[src/rtl/uart_pkg.sv]
// uart_pkg: shared state encoding, default byte width and width helper
// for the UART TX arbiter and its selector.
package uart_pkg;
    typedef enum logic [1:0] {IDLE, LAUNCH, WAIT_BUSY, WAIT_DONE} state_t;
    localparam int DATA_W_DEF = 8;
    function automatic int clog2(input int v);
        int r = 1;
        while ((1 << r) < v) r++;
        return r;
    endfunction
endpackage

[src/rtl/uart_tx_arbiter_if.sv]
// uart_tx_arbiter_if: requester handshake and transmitter-side signals.
// master drives requests and transmitter status; slave is the arbiter.
interface uart_tx_arbiter_if import uart_pkg::*; #(
    parameter int N_REQ  = 4,
    parameter int DATA_W = DATA_W_DEF
);
    logic [N_REQ-1:0]        req_valid;
    logic [N_REQ-1:0]        req_ready;
    logic [N_REQ*DATA_W-1:0] req_data;
    logic [DATA_W-1:0]       tx_byte;
    logic [clog2(N_REQ)-1:0] grant_id;
    logic                    tx_start;
    logic                    tx_busy;
    logic                    tx_done;
    logic                    timeout_err;
    logic                    active;
    modport master (
        output req_valid, req_data, tx_busy, tx_done,
        input  req_ready, tx_start, tx_byte, grant_id, timeout_err, active
    );
    modport slave (
        input  req_valid, req_data, tx_busy, tx_done,
        output req_ready, tx_start, tx_byte, grant_id, timeout_err, active
    );
endinterface

[src/rtl/uart_tx_arbiter_rr_select.sv]
// rr_select: rotate-priority search returning the first set request at or
// after ptr, wrapping at N-1.
module rr_select import uart_pkg::*; #(
    parameter int N = 4,
    parameter int W = clog2(N)
) (
    input  logic [N-1:0] req,
    input  logic [W-1:0] ptr,
    output logic [W-1:0] sel,
    output logic         any_valid
);
    logic [W-1:0] idx;
    // scan farthest to nearest so the nearest hit is written last
    always_comb begin
        sel = '0;
        idx = '0;
        for (int i = N - 1; i >= 0; i--) begin
            idx = W'((int'(ptr) + i) % N);
            if (req[idx]) sel = idx;
        end
    end
    assign any_valid = |req;
endmodule

[src/rtl/uart_tx_arbiter.sv]
// uart_tx_arbiter: shares one UART transmitter between N_REQ requesters with
// round-robin grants, burst lock and a completion watchdog.
module uart_tx_arbiter import uart_pkg::*; #(
    parameter int N_REQ     = 4,
    parameter int DATA_W    = DATA_W_DEF,
    parameter int MAX_BURST = 4,
    parameter int TIMEOUT   = 4095
) (
    input logic              clk_tx,
    input logic              reset_n,
    uart_tx_arbiter_if.slave bus
);
    localparam int IW = clog2(N_REQ);
    localparam int BW = clog2(MAX_BURST + 1);
    localparam int WW = clog2(TIMEOUT + 1);

    state_t        state;
    logic [IW-1:0] rr_ptr;
    logic [IW-1:0] sel;
    logic [IW-1:0] next_ptr;
    logic [BW-1:0] burst_cnt;
    logic [WW-1:0] wd_cnt;
    logic          any_valid;
    logic          waiting;
    logic          again;
    logic          expire;

    rr_select #(.N(N_REQ), .W(IW)) u_sel (
        .req(bus.req_valid), .ptr(rr_ptr), .sel(sel), .any_valid(any_valid)
    );

    assign waiting  = state == WAIT_BUSY || state == WAIT_DONE;
    assign again    = bus.req_valid[bus.grant_id] && burst_cnt < BW'(MAX_BURST);
    assign next_ptr = bus.grant_id == IW'(N_REQ - 1) ? '0 : bus.grant_id + IW'(1);
    // LAUNCH and the expiry edge itself supply the last two of the TIMEOUT cycles
    assign expire   = wd_cnt == WW'(TIMEOUT - 2);
    assign bus.req_ready = !reset_n ? '0 :
                           state == IDLE && any_valid ? N_REQ'(1) << sel :
                           waiting && bus.tx_done && again ? N_REQ'(1) << bus.grant_id : '0;

    always_ff @(posedge clk_tx or negedge reset_n)
        if (!reset_n) begin
            state           <= IDLE;
            rr_ptr          <= '0;
            burst_cnt       <= '0;
            wd_cnt          <= '0;
            bus.tx_start    <= 1'b0;
            bus.tx_byte     <= '0;
            bus.grant_id    <= '0;
            bus.timeout_err <= 1'b0;
            bus.active      <= 1'b0;
        end else begin
            bus.tx_start <= 1'b0;
            case (state)
                IDLE: if (any_valid) begin
                    bus.tx_byte  <= bus.req_data[sel*DATA_W +: DATA_W];
                    bus.grant_id <= sel;
                    bus.tx_start <= 1'b1;
                    bus.active   <= 1'b1;
                    burst_cnt    <= BW'(1);
                    state        <= LAUNCH;
                end
                LAUNCH: begin
                    wd_cnt <= '0;
                    state  <= WAIT_BUSY;
                end
                default: begin
                    wd_cnt <= wd_cnt + WW'(1);
                    if (bus.tx_done && again) begin
                        bus.tx_byte  <= bus.req_data[bus.grant_id*DATA_W +: DATA_W];
                        bus.tx_start <= 1'b1;
                        burst_cnt    <= burst_cnt + BW'(1);
                        state        <= LAUNCH;
                    end else if (bus.tx_done || expire) begin
                        if (!bus.tx_done) bus.timeout_err <= 1'b1;
                        rr_ptr     <= next_ptr;
                        bus.active <= 1'b0;
                        state      <= IDLE;
                    end else if (state == WAIT_BUSY && bus.tx_busy)
                        state <= WAIT_DONE;
                end
            endcase
        end
endmodule
[src/flat_wrapper.sv]
// flat-port wrapper written by rule: the top's interface ports become plain ports
module uart_tx_arbiter_flat import uart_pkg::*;
#(
    parameter int N_REQ     = 4,
    parameter int DATA_W    = DATA_W_DEF,
    parameter int MAX_BURST = 4,
    parameter int TIMEOUT   = 4095
)
  (clk_tx, reset_n, bus_req_valid, bus_req_data, bus_tx_busy, bus_tx_done, bus_req_ready, bus_tx_start, bus_tx_byte, bus_grant_id, bus_timeout_err, bus_active);
  uart_tx_arbiter_if #(.N_REQ(N_REQ), .DATA_W(DATA_W)) bus_i ();
  input logic clk_tx;
  input logic reset_n;
  input wire logic [$bits(bus_i.req_valid)-1:0] bus_req_valid;
  input wire logic [$bits(bus_i.req_data)-1:0] bus_req_data;
  input wire logic [$bits(bus_i.tx_busy)-1:0] bus_tx_busy;
  input wire logic [$bits(bus_i.tx_done)-1:0] bus_tx_done;
  output wire logic [$bits(bus_i.req_ready)-1:0] bus_req_ready;
  output wire logic [$bits(bus_i.tx_start)-1:0] bus_tx_start;
  output wire logic [$bits(bus_i.tx_byte)-1:0] bus_tx_byte;
  output wire logic [$bits(bus_i.grant_id)-1:0] bus_grant_id;
  output wire logic [$bits(bus_i.timeout_err)-1:0] bus_timeout_err;
  output wire logic [$bits(bus_i.active)-1:0] bus_active;
  assign bus_i.req_valid = bus_req_valid;
  assign bus_i.req_data = bus_req_data;
  assign bus_i.tx_busy = bus_tx_busy;
  assign bus_i.tx_done = bus_tx_done;
  assign bus_req_ready = bus_i.req_ready;
  assign bus_tx_start = bus_i.tx_start;
  assign bus_tx_byte = bus_i.tx_byte;
  assign bus_grant_id = bus_i.grant_id;
  assign bus_timeout_err = bus_i.timeout_err;
  assign bus_active = bus_i.active;
  uart_tx_arbiter #(.N_REQ(N_REQ), .DATA_W(DATA_W), .MAX_BURST(MAX_BURST), .TIMEOUT(TIMEOUT)) u_core (.clk_tx(clk_tx), .reset_n(reset_n), .bus(bus_i));
endmodule
[config.mk]
export PLATFORM = asap7
export DESIGN_NAME = uart_tx_arbiter_flat
export DESIGN_NICKNAME = d
export VERILOG_FILES = /design/src/rtl/uart_pkg.sv /design/src/rtl/uart_tx_arbiter_if.sv /design/src/rtl/uart_tx_arbiter_rr_select.sv /design/src/rtl/uart_tx_arbiter.sv /design/src/flat_wrapper.sv
export SDC_FILE = /design/constraint.sdc
export NUM_CORES = 1
export LEC_CHECK = 0
export ABC_AREA = 1
export BUFFER_PORTS_ARGS = -buffer_cell BUFx2_ASAP7_75t_R
export CAP_MARGIN = 20
export CORE_ASPECT_RATIO = 0.75
export CORE_MARGIN = 1
export CORE_UTILIZATION = 30
export CORNER = TC
export DETAILED_ROUTE_END_ITERATION = 8
export SLEW_MARGIN = 10
export SYNTH_ARGS = -nofsm -noshare
export SYNTH_HDL_FRONTEND = slang
export SYNTH_SLANG_ARGS = --single-unit
[constraint.sdc]
# times in ps, capacitances in fF
create_clock -name clk_tx -period 805 [get_ports clk_tx]
set_clock_uncertainty 15 [all_clocks]
set_input_delay 161 -clock clk_tx [delete_from_list [all_inputs] [get_ports clk_tx]]
set_output_delay 161 -clock clk_tx [all_outputs]
set_load 2 [all_outputs]
==> flow_summary.rst, run 1 <==
.. list-table::
   :header-rows: 1

   * - Metric
     - Value
   * - Outcome
     - finished, final reports clean
   * - Seq/Total Area, Yosys
     - 29.28%
   * - Area share of and/or/nand/nor cells after synthesis
     - 25.33%
   * - Crit path max fanout
     - 12
   * - Yosys top cell by area
     - DFFASRHQNx1_ASAP7_75t_R
   * - Timing startpoint of the critical path
     - u_core.state[1]
   * - Most frequent standard cell in the layout excluding fill and tap cells
     - BUFx2_ASAP7_75t_R
   * - Layout area overhead
     - 15.84%
   * - Starting density of the core
     - 30.72%
   * - Via count of the first global-routing pass
     - 3,042
   * - Combinational family with the most area after synthesis
     - compound AO/OA/AOI/OAI gates
   * - Hold Crit Start
     - u_core.bus.timeout_err
   * - Final setup fails
     - 0
   * - Adder-Cell Fraction of Synth Area
     - 0%
   * - Chain of cells forming the critical path
     - AND2x2, INVx4, NOR2x1, NOR2x1, BUFx3, INVx1, BUFx3, AND2x2, OA211x2, BUFx2
   * - Setup repair after global routing missed its margin
     - no
   * - Most frequent cells in the layout
     - BUFx2_ASAP7_75t_R (57), OAI21x1_ASAP7_75t_R (43), INVx1_ASAP7_75t_R (36)
   * - Total area of multi-input combinational cells
     - 25.11 sq um
   * - First-pass GRT wire length
     - 1.500 mm
   * - CTS H-tree depth
     - 2
   * - Crit-path max cell delay
     - 96 ps
   * - Post-synthesis instance total
     - 326
   * - Pre-CTS setup slack
     - 135.0 ps
   * - Data arrival at the endpoint of the critical path
     - between 500 and 600 ps
   * - Sequential fraction of design power
     - 21.0%
   * - Fill cell total of the finished layout
     - between 700 and 800
   * - Core area
     - 134.9 sq um
   * - X dimension of the die
     - around 16 um
   * - Synthesized area divided by synthesized cell count
     - 0.1271 sq um
   * - Post-cts repair resize count
     - 0
   * - Source-to-sink clock delay at the later pin of the worst-skew pair
     - 54 ps
   * - Total area of sequential cells
     - 12.13 sq um
   * - Number of placed I/O pins
     - 57
   * - Final count of hold timing violations
     - 0
   * - Critical Setup Path Class
     - reg2out
   * - Post-detailed-route via-to-cell ratio
     - 6.660
   * - Clock edge transition at the registers on the reported setup and hold paths
     - 22 ps
   * - Congestion Overflow GR
     - 0
   * - Net total in the final layout
     - 447
   * - Share of synthesized flip-flops with an asynchronous set or reset
     - 100.0%
   * - Internal power
     - roughly 190 uW
   * - Clock network power share
     - 8.1%
   * - Buffer depth of the longest clock path
     - 2
   * - Post-synth top area share
     - between 20% and 30%
   * - TritonCTS clock tree
     - built
   * - Flip-flop and latch count after synthesis
     - 32
   * - Switching share of total power
     - a little over half
   * - Yosys Warn Count
     - 1
   * - Post-route setup TNS
     - 0 ps
   * - Buffers inserted during post-CTS setup optimization
     - 0
   * - CP Data Required Time
     - 629 ps
   * - Combinational share of power
     - about 70%
   * - Routed WL
     - roughly 910 um
   * - Share of the core filled with cells
     - 35.59%
   * - Quantity of I/O buffers inserted on ports
     - 56
   * - Total via count after detailed routing
     - around 3.2k
   * - Per-cell routed wire length
     - roughly 1.9 um
   * - Min Clock Period, post-route
     - 684.9 ps
   * - Most used flip-flop cell after synthesis
     - DFFASRHQNx1_ASAP7_75t_R
   * - Class of the most critical hold timing path
     - reg2reg
   * - Leakage
     - 0.03167 uW
   * - Nature of the critical path endpoint
     - output pin
   * - Worst slew margin
     - approximately 33%
   * - Die Footprint
     - 189.6 sq um
   * - Clk sink count
     - 32
   * - Worst voltage drop across the vdd grid
     - 2.665 mV
   * - Overall fraction of global-route tracks in use
     - 6.013%
   * - Final worst path period share
     - 85.08%
   * - Cts bufs inserted
     - 5
   * - Hold-fix buffers at CTS
     - 0
   * - Power density relative to cell area
     - 8611 nW/um^2
   * - Initial detailed-routing violation count
     - 48
   * - DRT Pass-1 Iters
     - 4
   * - Share of the synthesized area in compound gates (AO/OA/AOI/OAI)
     - a little over a third
   * - Synthesized-area fraction occupied by xor and xnor cells
     - less than 1%
   * - Floorplan row count
     - 37
   * - Number of cells after detailed placement
     - 474
   * - Transition time of the tightest slew-check pin
     - between 200 and 250 ps
   * - Non-filler instance count after layout
     - just under 500
   * - Distinct cells, synth
     - 36
   * - Maximum Capacitance Violations
     - 0
   * - Clock root cell
     - BUFx4_ASAP7_75t_R
   * - Largest net degree at the start of global routing
     - 34
   * - Final count of pins violating max slew
     - 0
   * - Setup slack of the critical path after layout
     - 120.1 ps
   * - HPWL after detailed placement
     - 719.6 um
   * - Die span in y
     - 12.18 um
   * - Power Total
     - a little over 400 uW
   * - Type of origin of the critical path
     - flip-flop
   * - Cell area after synthesis
     - 41.44 sq um
   * - Max Fclk
     - 1460 MHz
   * - Share of layout cells above drive strength 1
     - 27.94%
   * - Startpoint of the lowest-slack register-to-register path
     - u_core.rr_ptr[0]
   * - Final Wtd Congestion
     - 0.5562
   * - Net switching power of the design
     - 224.9 uW
   * - Diodes inserted
     - 0
   * - Count of unresolved DRC violations after routing
     - 0
   * - Area contributors post-synth
     - DFFASRHQNx1_ASAP7_75t_R (29%), OAI21x1_ASAP7_75t_R (12%), AOI21x1_ASAP7_75t_R (9.3%)
   * - Critical Path Slowest Stage Cell
     - DFFASRHQNx1_ASAP7_75t_R
   * - Number of nets still failing antenna checks after routing
     - 0
==> cell type report <==
type	count	area share, %
Timing Repair Buffer	59	9.052
Tap cell	74	4.496
Multi-Input combinational cell	235	52.31
Sequential cell	32	25.27
Clock inverter	1	0.1823
Clock buffer	7	1.580
Inverter	42	4.192
Tie cell	32	2.916
==> power by group through the flow <==
stage	logic, uW	registers (uW)	clock network [uW]
6_report	293	86.8	33.4
5_1_grt	309	88.2	35.5
4_1_cts	294	86.8	34.1
3_5_place_dp	294	87.8	0
3_3_place_gp	292	88.0	0
2_1_floorplan	291	74.3	0
==> state kept, by name, indices dropped and copies added (netlist names) <==
name / flops
u_core.state: 2
u_core.rr_ptr: 2
u_core.bus.active: 1
u_core.bus.grant_id: 2
u_core.wd_cnt: 12
u_core.burst_cnt: 3
u_core.bus.timeout_err: 1
u_core.bus.tx_byte: 8
u_core.bus.tx_start: 1
==> critical path, delay by kind of cell (launching register included) <==
kind                   cells  cell delay (ps)
and+or+nand+nor            4              180
buffers and inverters      5              141
DFF                        1               96
AOI/OAI and AO/OA          1               28
==> per-stage QoR <==
step	hold slack (ps)	cell area, sq um
finish	40.25	48.00
global route	42.52	48.00
floorplan	38.36	42.79
global placement	40.92	47.15
CTS	40.93	48.00
detailed placement	41.41	47.15
==> final timing paths <==
| path | to | slack [ps] | depth (start not counted) |
|---|---|---|---|
| worst max-delay path | bus_req_ready[2] | 120 | 10 |
| worst min-delay path | u_core.bus.timeout_err | 40 | 1 |
| worst max register to register | u_core.bus.tx_byte[3] | 317 | 11 |
| worst min register to register | u_core.bus.timeout_err | 40 | 1 |
| max in group asynchronous | u_core.burst_cnt[0] | 630 | 1 |
| min in group asynchronous | u_core.wd_cnt[9] | 117 | 1 |
==> Yosys cell counts (3+ instances only) <==
| cell | instances |
|---|---|
| OR3x1_ASAP7_75t_R | 3 |
| AO22x1_ASAP7_75t_R | 9 |
| NOR2x2_ASAP7_75t_R | 4 |
| BUFx2_ASAP7_75t_R | 5 |
| DFFASRHQNx1_ASAP7_75t_R | 32 |
| BUFx6f_ASAP7_75t_R | 4 |
| AO221x1_ASAP7_75t_R | 8 |
| NAND2x2_ASAP7_75t_R | 6 |
| OA21x2_ASAP7_75t_R | 10 |
| AND3x1_ASAP7_75t_R | 5 |
| AOI21x1_ASAP7_75t_R | 33 |
| INVx2_ASAP7_75t_R | 4 |
| NAND2x1_ASAP7_75t_R | 35 |
| OAI21x1_ASAP7_75t_R | 43 |
| AO21x1_ASAP7_75t_R | 16 |
| BUFx12f_ASAP7_75t_R | 3 |
| INVx1_ASAP7_75t_R | 36 |
| AND2x2_ASAP7_75t_R | 15 |
| NOR2x1_ASAP7_75t_R | 30 |
==> metal layers <==
metal | vias up | track usage (%) | wire length [um]
M1 | 1229 | - | -
M2 | 1753 | 14.70 | 373
M3 | 183 | 11.61 | 423
M4 | 45 | 1.276 | 78
M5 | 0 | 1.744 | 33
M6 | 0 | 0 | 0
M7 | - | 0 | 0
==> cell families (layout without fill, tap and decap cells) <==
| group | count (synthesis) | after routing |
|---|---|---|
| other cells | 1 | 32 |
| simple gates | 109 | 109 |
| xor+xnor | 1 | 1 |
| flops | 32 | 32 |
| buf+inv | 58 | 109 |
| compound gates | 125 | 125 |
No activity file was read; power rests on OpenSTA's default activity.
==> inputs of run 2 (changes only) <==
--- a/config.mk
+++ b/config.mk
@@ -16,4 +16,6 @@
 export SLEW_MARGIN = 10
 export SYNTH_ARGS = -nofsm -noshare
 export SYNTH_HDL_FRONTEND = slang
+export SYNTH_HIERARCHICAL = 1
+export SYNTH_MINIMUM_KEEP_SIZE = 0
 export SYNTH_SLANG_ARGS = --single-unit
==> flow_summary.rst, run 2 <==
.. list-table::
   :header-rows: 1

   * - Metric
     - Value
   * - Leakage
     - 0.03490 uW (+10%)
   * - Share of layout cells above drive strength 1
     - 33.56% (+5.6 points)
   * - Class of the most critical hold timing path
     - reg2reg
   * - Data arrival at the endpoint of the critical path
     - 494 ps (-15 ps)
   * - Flip-flop and latch count after synthesis
     - 32 (unchanged)
   * - Overall fraction of global-route tracks in use
     - 5.829% (-0.18 points)
   * - Sequential fraction of design power
     - 19.3% (-1.7 points)
   * - Synthesized area divided by synthesized cell count
     - 0.1177 sq um (-7.4%)
   * - Internal power
     - 218.3 uW (+16%)
   * - Most frequent cells in the layout
     - INVx1_ASAP7_75t_R (58), BUFx2_ASAP7_75t_R (56), OA21x2_ASAP7_75t_R (56)
   * - Power density relative to cell area
     - 8496 nW/um^2 (-1.3%)
   * - Distinct cells, synth
     - 31 (-14%)
   * - Crit path max fanout
     - 20 (+8)
   * - Seq/Total Area, Yosys
     - 28.64% (-0.63 points)
   * - Die span in y
     - 12.29 um (+0.92%)
   * - Congestion Overflow GR
     - 0 (unchanged)
   * - Die Footprint
     - 193.2 sq um (+1.9%)
   * - Outcome
     - finished, final reports clean
   * - Routed WL
     - 907 um (-0.22%)
   * - Source-to-sink clock delay at the later pin of the worst-skew pair
     - 55 ps (about the same)
   * - Floorplan row count
     - 37 (unchanged)
   * - Net total in the final layout
     - 486 (+8.7%)
   * - Max Fclk
     - 1492 MHz (+2.2%)
   * - Number of placed I/O pins
     - 57 (unchanged)
   * - Initial detailed-routing violation count
     - 72 (+50%)
   * - Number of nets still failing antenna checks after routing
     - 0 (unchanged)
   * - Post-synthesis instance total
     - 360 (+10%)
   * - Cell Area, Placed
     - 49.03 sq um (+4.0%)
   * - Starting density of the core
     - 31.03% (+0.31 points)
   * - Largest register by flop count
     - u_core/wd_cnt
   * - Nature of the critical path endpoint
     - output pin
   * - Final Wtd Congestion
     - 0.5554 (-0.14%)
   * - Top Registers
     - u_core/wd_cnt (12), u_core/bus.tx_byte (8), u_core/burst_cnt (3)
   * - CTS H-tree depth
     - 2 (unchanged)
   * - Buffers inserted during post-CTS setup optimization
     - 0 (unchanged)
   * - Post-synth top area share
     - 28.64% (-0.63 points)
   * - Setup repair after global routing missed its margin
     - no
   * - Switching share of total power
     - 48.57% (-5.8 points)
   * - DRT Pass-1 Iters
     - 4 (unchanged)
   * - Clock network power share
     - 8.7% (+0.6 points)
   * - Clock root cell
     - BUFx4_ASAP7_75t_R
   * - Diodes inserted
     - 0 (unchanged)
   * - Most repeated cell in the gate-level netlist after synthesis
     - INVx1_ASAP7_75t_R
   * - Combinational share of power
     - 72.0% (+1.1 points)
   * - Most used flip-flop cell after synthesis
     - DFFASRHQNx1_ASAP7_75t_R
   * - Min Clock Period, post-route
     - 670.2 ps (-14.72 ps)
   * - Post-route worst hold slack
     - 40.52 ps (+0.2643 ps)
   * - Most frequent standard cell in the layout excluding fill and tap cells
     - INVx1_ASAP7_75t_R
   * - Share of synthesized flip-flops with an asynchronous set or reset
     - 100.0% (unchanged)
   * - Hold-fix buffers at CTS
     - 0 (unchanged)
   * - HPWL after detailed placement
     - 726 um (+0.89%)
   * - Yosys top cell by area
     - DFFASRHQNx1_ASAP7_75t_R
   * - Total via count after detailed routing
     - 3,313 (+3.2%)
   * - Post-cts repair resize count
     - 0 (unchanged)
   * - Category of cells accounting for the largest share of critical-path delay
     - buffers and inverters
   * - Per-cell routed wire length
     - 1.741 um (-7.7%)
   * - Via count of the first global-routing pass
     - 3,160 (+3.9%)
   * - Clk sink count
     - 32 (unchanged)
   * - Count of unresolved DRC violations after routing
     - 0 (unchanged)
   * - Chain of cells forming the critical path
     - INVx1, INVx1, AND2x2, OAI21x1, NAND2x1, OAI21x1, NAND2x1, OAI21x1, AND3x1, NAND2x1, AOI21x1, BUFx2
   * - Core area
     - 136.5 sq um (+1.2%)
   * - Final cell area excluding filler cells
     - 49.97 sq um (+4.1%)
   * - Layout area overhead
     - 17.97%
   * - Share of the core filled with cells
     - 36.61% (+1.0 points)
   * - Type of origin of the critical path
     - flip-flop
   * - Post-route setup TNS
     - 0 ps (unchanged)
   * - Final worst path period share
     - 83.25% (-1.8 points)
   * - Maximum Capacitance Violations
     - 0 (unchanged)
   * - CP Data Required Time
     - 629 ps (about the same)
   * - Quantity of I/O buffers inserted on ports
     - 56 (unchanged)
   * - Final setup fails
     - 0 (unchanged)
   * - Transition time of the tightest slew-check pin
     - 147.5 ps (-67.80 ps)
   * - Area contributors post-synth
     - DFFASRHQNx1_ASAP7_75t_R (29%), OA21x2_ASAP7_75t_R (13%), NAND2x1_ASAP7_75t_R (8.5%)
   * - Crit-path max cell delay
     - 63 ps (-32 ps)
   * - Post-detailed-route via-to-cell ratio
     - 6.359 (-4.5%)
   * - X dimension of the die
     - 15.72 um (+0.96%)
   * - Cell area after synthesis
     - 42.36 sq um (+2.2%)
   * - Critical Path Slowest Stage Cell
     - OAI21x1_ASAP7_75t_R
   * - Buffer depth of the longest clock path
     - 2 (unchanged)
   * - Synth top cells by count
     - INVx1_ASAP7_75t_R (58), OA21x2_ASAP7_75t_R (56), NAND2x1_ASAP7_75t_R (41), NOR2x1_ASAP7_75t_R (39), DFFASRHQNx1_ASAP7_75t_R (32)
   * - Largest net degree at the start of global routing
     - 34 (unchanged)
   * - Yosys Warn Count
     - 34 (+33)
   * - Clock edge transition at the registers on the reported setup and hold paths
     - 21 ps (about the same)
   * - Worst slew margin
     - 53.92% (+21 points)
   * - Cts bufs inserted
     - 5 (unchanged)
   * - Critical Setup Path Class
     - reg2out
   * - TritonCTS clock tree
     - built
   * - Worst path buffer plus inverter count
     - 3 (-2)
   * - First-pass GRT wire length
     - 1.463 mm (-2.5%)
   * - Number of flip-flops under the largest register name
     - 12 (unchanged)
   * - Final count of hold timing violations
     - 0 (unchanged)
   * - Net switching power of the design
     - 206.2 uW (-8.3%)
   * - Worst voltage drop across the vdd grid
     - 1.849 mV (-31%)
   * - Final count of pins violating max slew
     - 0 (unchanged)
-- run 2: cell count changes after synthesis, moves of 8 or more --
cell / previous run / this run
NOR2x1_ASAP7_75t_R: 30 / 39
AOI21x1_ASAP7_75t_R: 33 / 18
OA21x2_ASAP7_75t_R: 10 / 56
AO221x1_ASAP7_75t_R: 8 / 0
OAI22x1_ASAP7_75t_R: 0 / 8
OAI21x1_ASAP7_75t_R: 43 / 29
INVx1_ASAP7_75t_R: 36 / 58
-- run 2: final cells by class --
cell class / instances / area [sq um]
inverter: 62 / 2.829
timing repair buffer: 58 / 4.316
sequential: 32 / 12.13
clock inverter: 1 / 0.07290
tie: 32 / 1.400
multi-input combinational: 255 / 26.20
fill: 710 / 86.52
clock buffer: 7 / 0.8602
tap: 74 / 2.158
-- run 2: logic make-up after synthesis --
logic type,Yosys count,share of synthesized area (%)
AO/OA/AOI/OAI,130,33.98
AND/OR/NAND/NOR,123,27.06
buffers and inverters,72,9.398
flip-flops,32,28.64
XOR/XNOR,2,0.8262
other,1,0.1033
-- run 2: path summary, 6_finish.rpt --
| kind | endpoint | from | slack [ps] | cells past startpoint |
|---|---|---|---|---|
| setup / recovery | bus_req_ready[1] | u_core/rr_ptr[0] | 135 | 12 |
| hold / removal | u_core/bus.timeout_err | u_core/bus.timeout_err | 41 | 1 |
| setup reg to reg | u_core/bus.tx_byte[7] | u_core/rr_ptr[0] | 286 | 14 |
| hold reg to reg | u_core/bus.timeout_err | u_core/bus.timeout_err | 41 | 1 |
| max in group asynchronous | u_core/burst_cnt[2] | reset_n | 630 | 1 |
| min in group asynchronous | u_core/wd_cnt[8] | reset_n | 114 | 1 |
-- run 2: stage by stage --
step / std cells / worst slack, ps / power, uW
2_1_floorplan: 391 / 247.5 / 357.9
5_1_grt: 521 / 108.7 / 444.1
3_3_place_gp: 512 / 188.2 / 386.0
4_1_cts: 521 / 132.4 / 426.5
3_5_place_dp: 513 / 181.8 / 390.0
6_report: 521 / 134.8 / 424.5
-- run 2: metal layers --
layer | global-route usage, % | wire length (um)
M6 | 0 | 0
M2 | 14.24 | 389
M3 | 11.21 | 423
M7 | 0 | 0
M5 | 1.873 | 35
M4 | 1.167 | 59
-- run 2: power by group through the flow --
stage	registers [uW]	logic (uW)	clock network (uW)
6_report	81.9	306	37.0
3_3_place_gp	82.9	303	0
4_1_cts	82.1	307	37.2
5_1_grt	83.3	322	38.8
2_1_floorplan	76.0	282	0
3_5_place_dp	83.3	307	0
==> inputs of run 3 (changes only) <==
==> constraint.sdc (replaced) <==
# times in ps, capacitances in fF
create_clock -name clk_tx -period 540 [get_ports clk_tx]
set_clock_uncertainty 15 [all_clocks]
set_input_delay 108 -clock clk_tx [delete_from_list [all_inputs] [get_ports clk_tx]]
set_output_delay 108 -clock clk_tx [all_outputs]
set_load 2 [all_outputs]
==> flow_summary.rst, run 3 (synthesized netlist as in run 2, its figures left out) <==
.. list-table::
   :header-rows: 1

   * - Metric
     - Value
   * - Clock edge transition at the registers on the reported setup and hold paths
     - 24 ps (+3 ps)
   * - Diodes inserted
     - 0 (unchanged)
   * - Buffers inserted during post-CTS setup optimization
     - 0 (unchanged)
   * - Setup repair after global routing missed its margin
     - no
   * - Number of nets still failing antenna checks after routing
     - 0 (unchanged)
   * - Per-cell routed wire length
     - 1.825 um (+4.8%)
   * - CTS H-tree depth
     - 2 (unchanged)
   * - Class of the most critical hold timing path
     - reg2reg
   * - Type of origin of the critical path
     - flip-flop
   * - Nature of the critical path endpoint
     - output pin
   * - HPWL after detailed placement
     - 775.3 um (+6.8%)
   * - Crit path max fanout
     - 17 (-15%)
   * - X dimension of the die
     - 15.72 um (unchanged)
   * - Final count of pins violating max slew
     - 0 (unchanged)
   * - Hold Crit Start
     - u_core/bus.timeout_err
   * - Quantity of I/O buffers inserted on ports
     - 56 (unchanged)
   * - Clock root cell
     - BUFx4_ASAP7_75t_R
   * - Worst slew margin
     - 59.50% (+5.6 points)
   * - Count of unresolved DRC violations after routing
     - 0 (unchanged)
   * - Outcome
     - finished, final reports clean
   * - Buffer depth of the longest clock path
     - 2 (unchanged)
   * - Final Wtd Congestion
     - 0.5820 (+4.8%)
   * - Category of cells accounting for the largest share of critical-path delay
     - buffers and inverters
   * - End of the worst register-to-register path
     - u_core/bus.tx_byte[6]
   * - Clk sink count
     - 32 (unchanged)
   * - Post-route setup TNS
     - 0 ps (unchanged)
   * - Net switching power of the design
     - 317.7 uW (+54%)
   * - Fill cell total of the finished layout
     - 742 (+4.5%)
   * - Net total in the final layout
     - 491 (+1.0%)
   * - Share of the core filled with cells
     - 36.89% (+0.28 points)
   * - Initial detailed-routing violation count
     - 63 (-13%)
   * - Hold-critical path depth
     - 1 (unchanged)
   * - Routed WL
     - 960 um (+5.8%)
   * - Most frequent cells in the layout
     - INVx1_ASAP7_75t_R (57), BUFx2_ASAP7_75t_R (56), OA21x2_ASAP7_75t_R (56)
   * - First-pass GRT wire length
     - 1.556 mm (+6.4%)
   * - Post-detailed-route via-to-cell ratio
     - 6.348 (-0.17%)
   * - Worst path buffer plus inverter count
     - 4 (+1)
   * - Crit-path max cell delay
     - 68 ps (+5 ps)
   * - Sequential fraction of design power
     - 19.0% (-0.3 points)
   * - Source-to-sink clock delay at the later pin of the worst-skew pair
     - 56 ps (about the same)
   * - Worst Hold Path EP
     - u_core/bus.timeout_err
   * - Die Footprint
     - 193.2 sq um (unchanged)
   * - Max Fclk
     - 1908 MHz
   * - Number of flip-flops under the largest register name
     - 12 (unchanged)
   * - TritonCTS clock tree
     - built
   * - Die span in y
     - 12.29 um (unchanged)
   * - Critical Setup Path Class
     - reg2out
   * - Post-route worst hold slack
     - 39.28 ps (-1.239 ps)
   * - Final count of hold timing violations
     - 0 (unchanged)
   * - Overall fraction of global-route tracks in use
     - 6.199% (+0.37 points)
   * - CP Data Required Time
     - 417 ps (-212 ps)
   * - Cts bufs inserted
     - 5 (unchanged)
   * - Startpoint of the lowest-slack register-to-register path
     - u_core/rr_ptr[0]
   * - Chain of cells forming the critical path
     - INVx3, BUFx3, XNOR2x1, OAI21x1, NAND2x1, OAI21x1, NAND2x1, OAI21x1, BUFx6f, OR3x1, AOI21x1, BUFx2
   * - Number of cells after detailed placement
     - 518 (+0.97%)
   * - Final worst path period share
     - 97.04%
   * - Total via count after detailed routing
     - 3,339 (+0.78%)
   * - Minimum setup slack among reg-to-reg paths
     - 113 ps (-173 ps)
   * - Min Clock Period, post-route
     - 524.0 ps
   * - Congestion Overflow GR
     - 0 (unchanged)
   * - Floorplan row count
     - 37 (unchanged)
   * - Layout area overhead
     - 18.86%
   * - Leakage
     - 0.03539 uW (+1.4%)
   * - DRT Pass-1 Iters
     - 3 (-1)
   * - Starting density of the core
     - 31.03% (unchanged)
   * - Core area
     - 136.5 sq um (unchanged)
   * - Top Registers
     - u_core/wd_cnt (12), u_core/bus.tx_byte (8), u_core/burst_cnt (3)
   * - Data arrival at the endpoint of the critical path
     - 401 ps (-93 ps)
   * - Share of layout cells above drive strength 1
     - 34.51% (+0.96 points)
   * - Clock network power share
     - 7.6% (-1.1 points)
   * - Worst voltage drop across the vdd grid
     - 3.100 mV (+68%)
   * - Largest register by flop count
     - u_core/wd_cnt
   * - Switching share of total power
     - 49.33% (+0.76 points)
   * - Internal power
     - 326.3 uW (+49%)
   * - Transition time of the tightest slew-check pin
     - 129.6 ps (-17.86 ps)
   * - Largest net degree at the start of global routing
     - 33 (-2.9%)
   * - Non-filler instance count after layout
     - 526 (+0.96%)
   * - Most frequent standard cell in the layout excluding fill and tap cells
     - INVx1_ASAP7_75t_R
   * - Most common cell on crit path
     - OAI21x1_ASAP7_75t_R
   * - Power density relative to cell area
     - 12,790 nW/um^2 (+51%)
   * - Final setup fails
     - 0 (unchanged)
   * - Number of placed I/O pins
     - 57 (unchanged)
   * - Critical Path Slowest Stage Cell
     - DFFASRHQNx1_ASAP7_75t_R
   * - Maximum Capacitance Violations
     - 0 (unchanged)
   * - Combinational share of power
     - 73.4% (+1.4 points)
   * - Via count of the first global-routing pass
     - 3,234 (+2.3%)
   * - Worst Reg-to-Reg Cells
     - 14 (unchanged)
run 3: through the flow:
stage,setup WS (ps),total power (uW),instance area (sq um)
final,15.99,644.1,50.34
after global routing,0.8061,672.6,50.34
after CTS,13.33,644.6,50.33
after detailed placement,59.84,596.3,49.53
after global placement,71.99,588.0,49.38
after floorplan,88.52,533.6,43.71
run 3: layout make-up:
cell class	instances	area, sq um	share of cell area [%]
inverter	62	2.858	5.676
sequential	32	12.13	24.10
multi-input combinational	255	26.20	52.04
timing repair buffer	63	4.811	9.557
tie	32	1.400	2.780
clock buffer	5	0.5103	1.014
tap	74	2.158	4.286
clock inverter	3	0.2770	0.5502
run 3: worst max path at each step:
stage	from	endpoint	cells after the start
6_report	u_core/rr_ptr[0]	bus_req_ready[0]	12
5_1_grt	u_core/rr_ptr[0]	bus_req_ready[0]	12
4_1_cts	u_core/rr_ptr[0]	bus_req_ready[0]	12
3_5_place_dp	u_core/rr_ptr[0]	bus_req_ready[0]	12
3_3_place_gp	bus_req_valid[2]	bus_req_ready[2]	10
2_1_floorplan	bus_req_valid[0]	bus_req_ready[1]	11
run 3: power by group through the flow:
stage | clock network [uW] | logic (uW) | registers, uW
finish | 49.0 | 472 | 123
global route | 51.9 | 496 | 124
CTS | 49.3 | 473 | 122
detailed placement | 0 | 472 | 124
global placement | 0 | 465 | 123
floorplan | 0 | 420 | 113
run 3: layer usage:
metal / wire, um / track usage (%) / vias up / share of wire, %
M1: - / - / 1323 / -
M2: 404 / 15.12 / 1819 / 42
M3: 444 / 11.83 / 147 / 46
M4: 67 / 1.331 / 50 / 7.0
M5: 44 / 2.045 / 0 / 4.6
M6: 0 / 0 / 0 / 0
M7: 0 / 0 / - / 0
run 3: what timing repair did:
action,CTS,global route
hold buffers,0,0
endpoints found under the setup margin,2,1
resized for setup,1,1
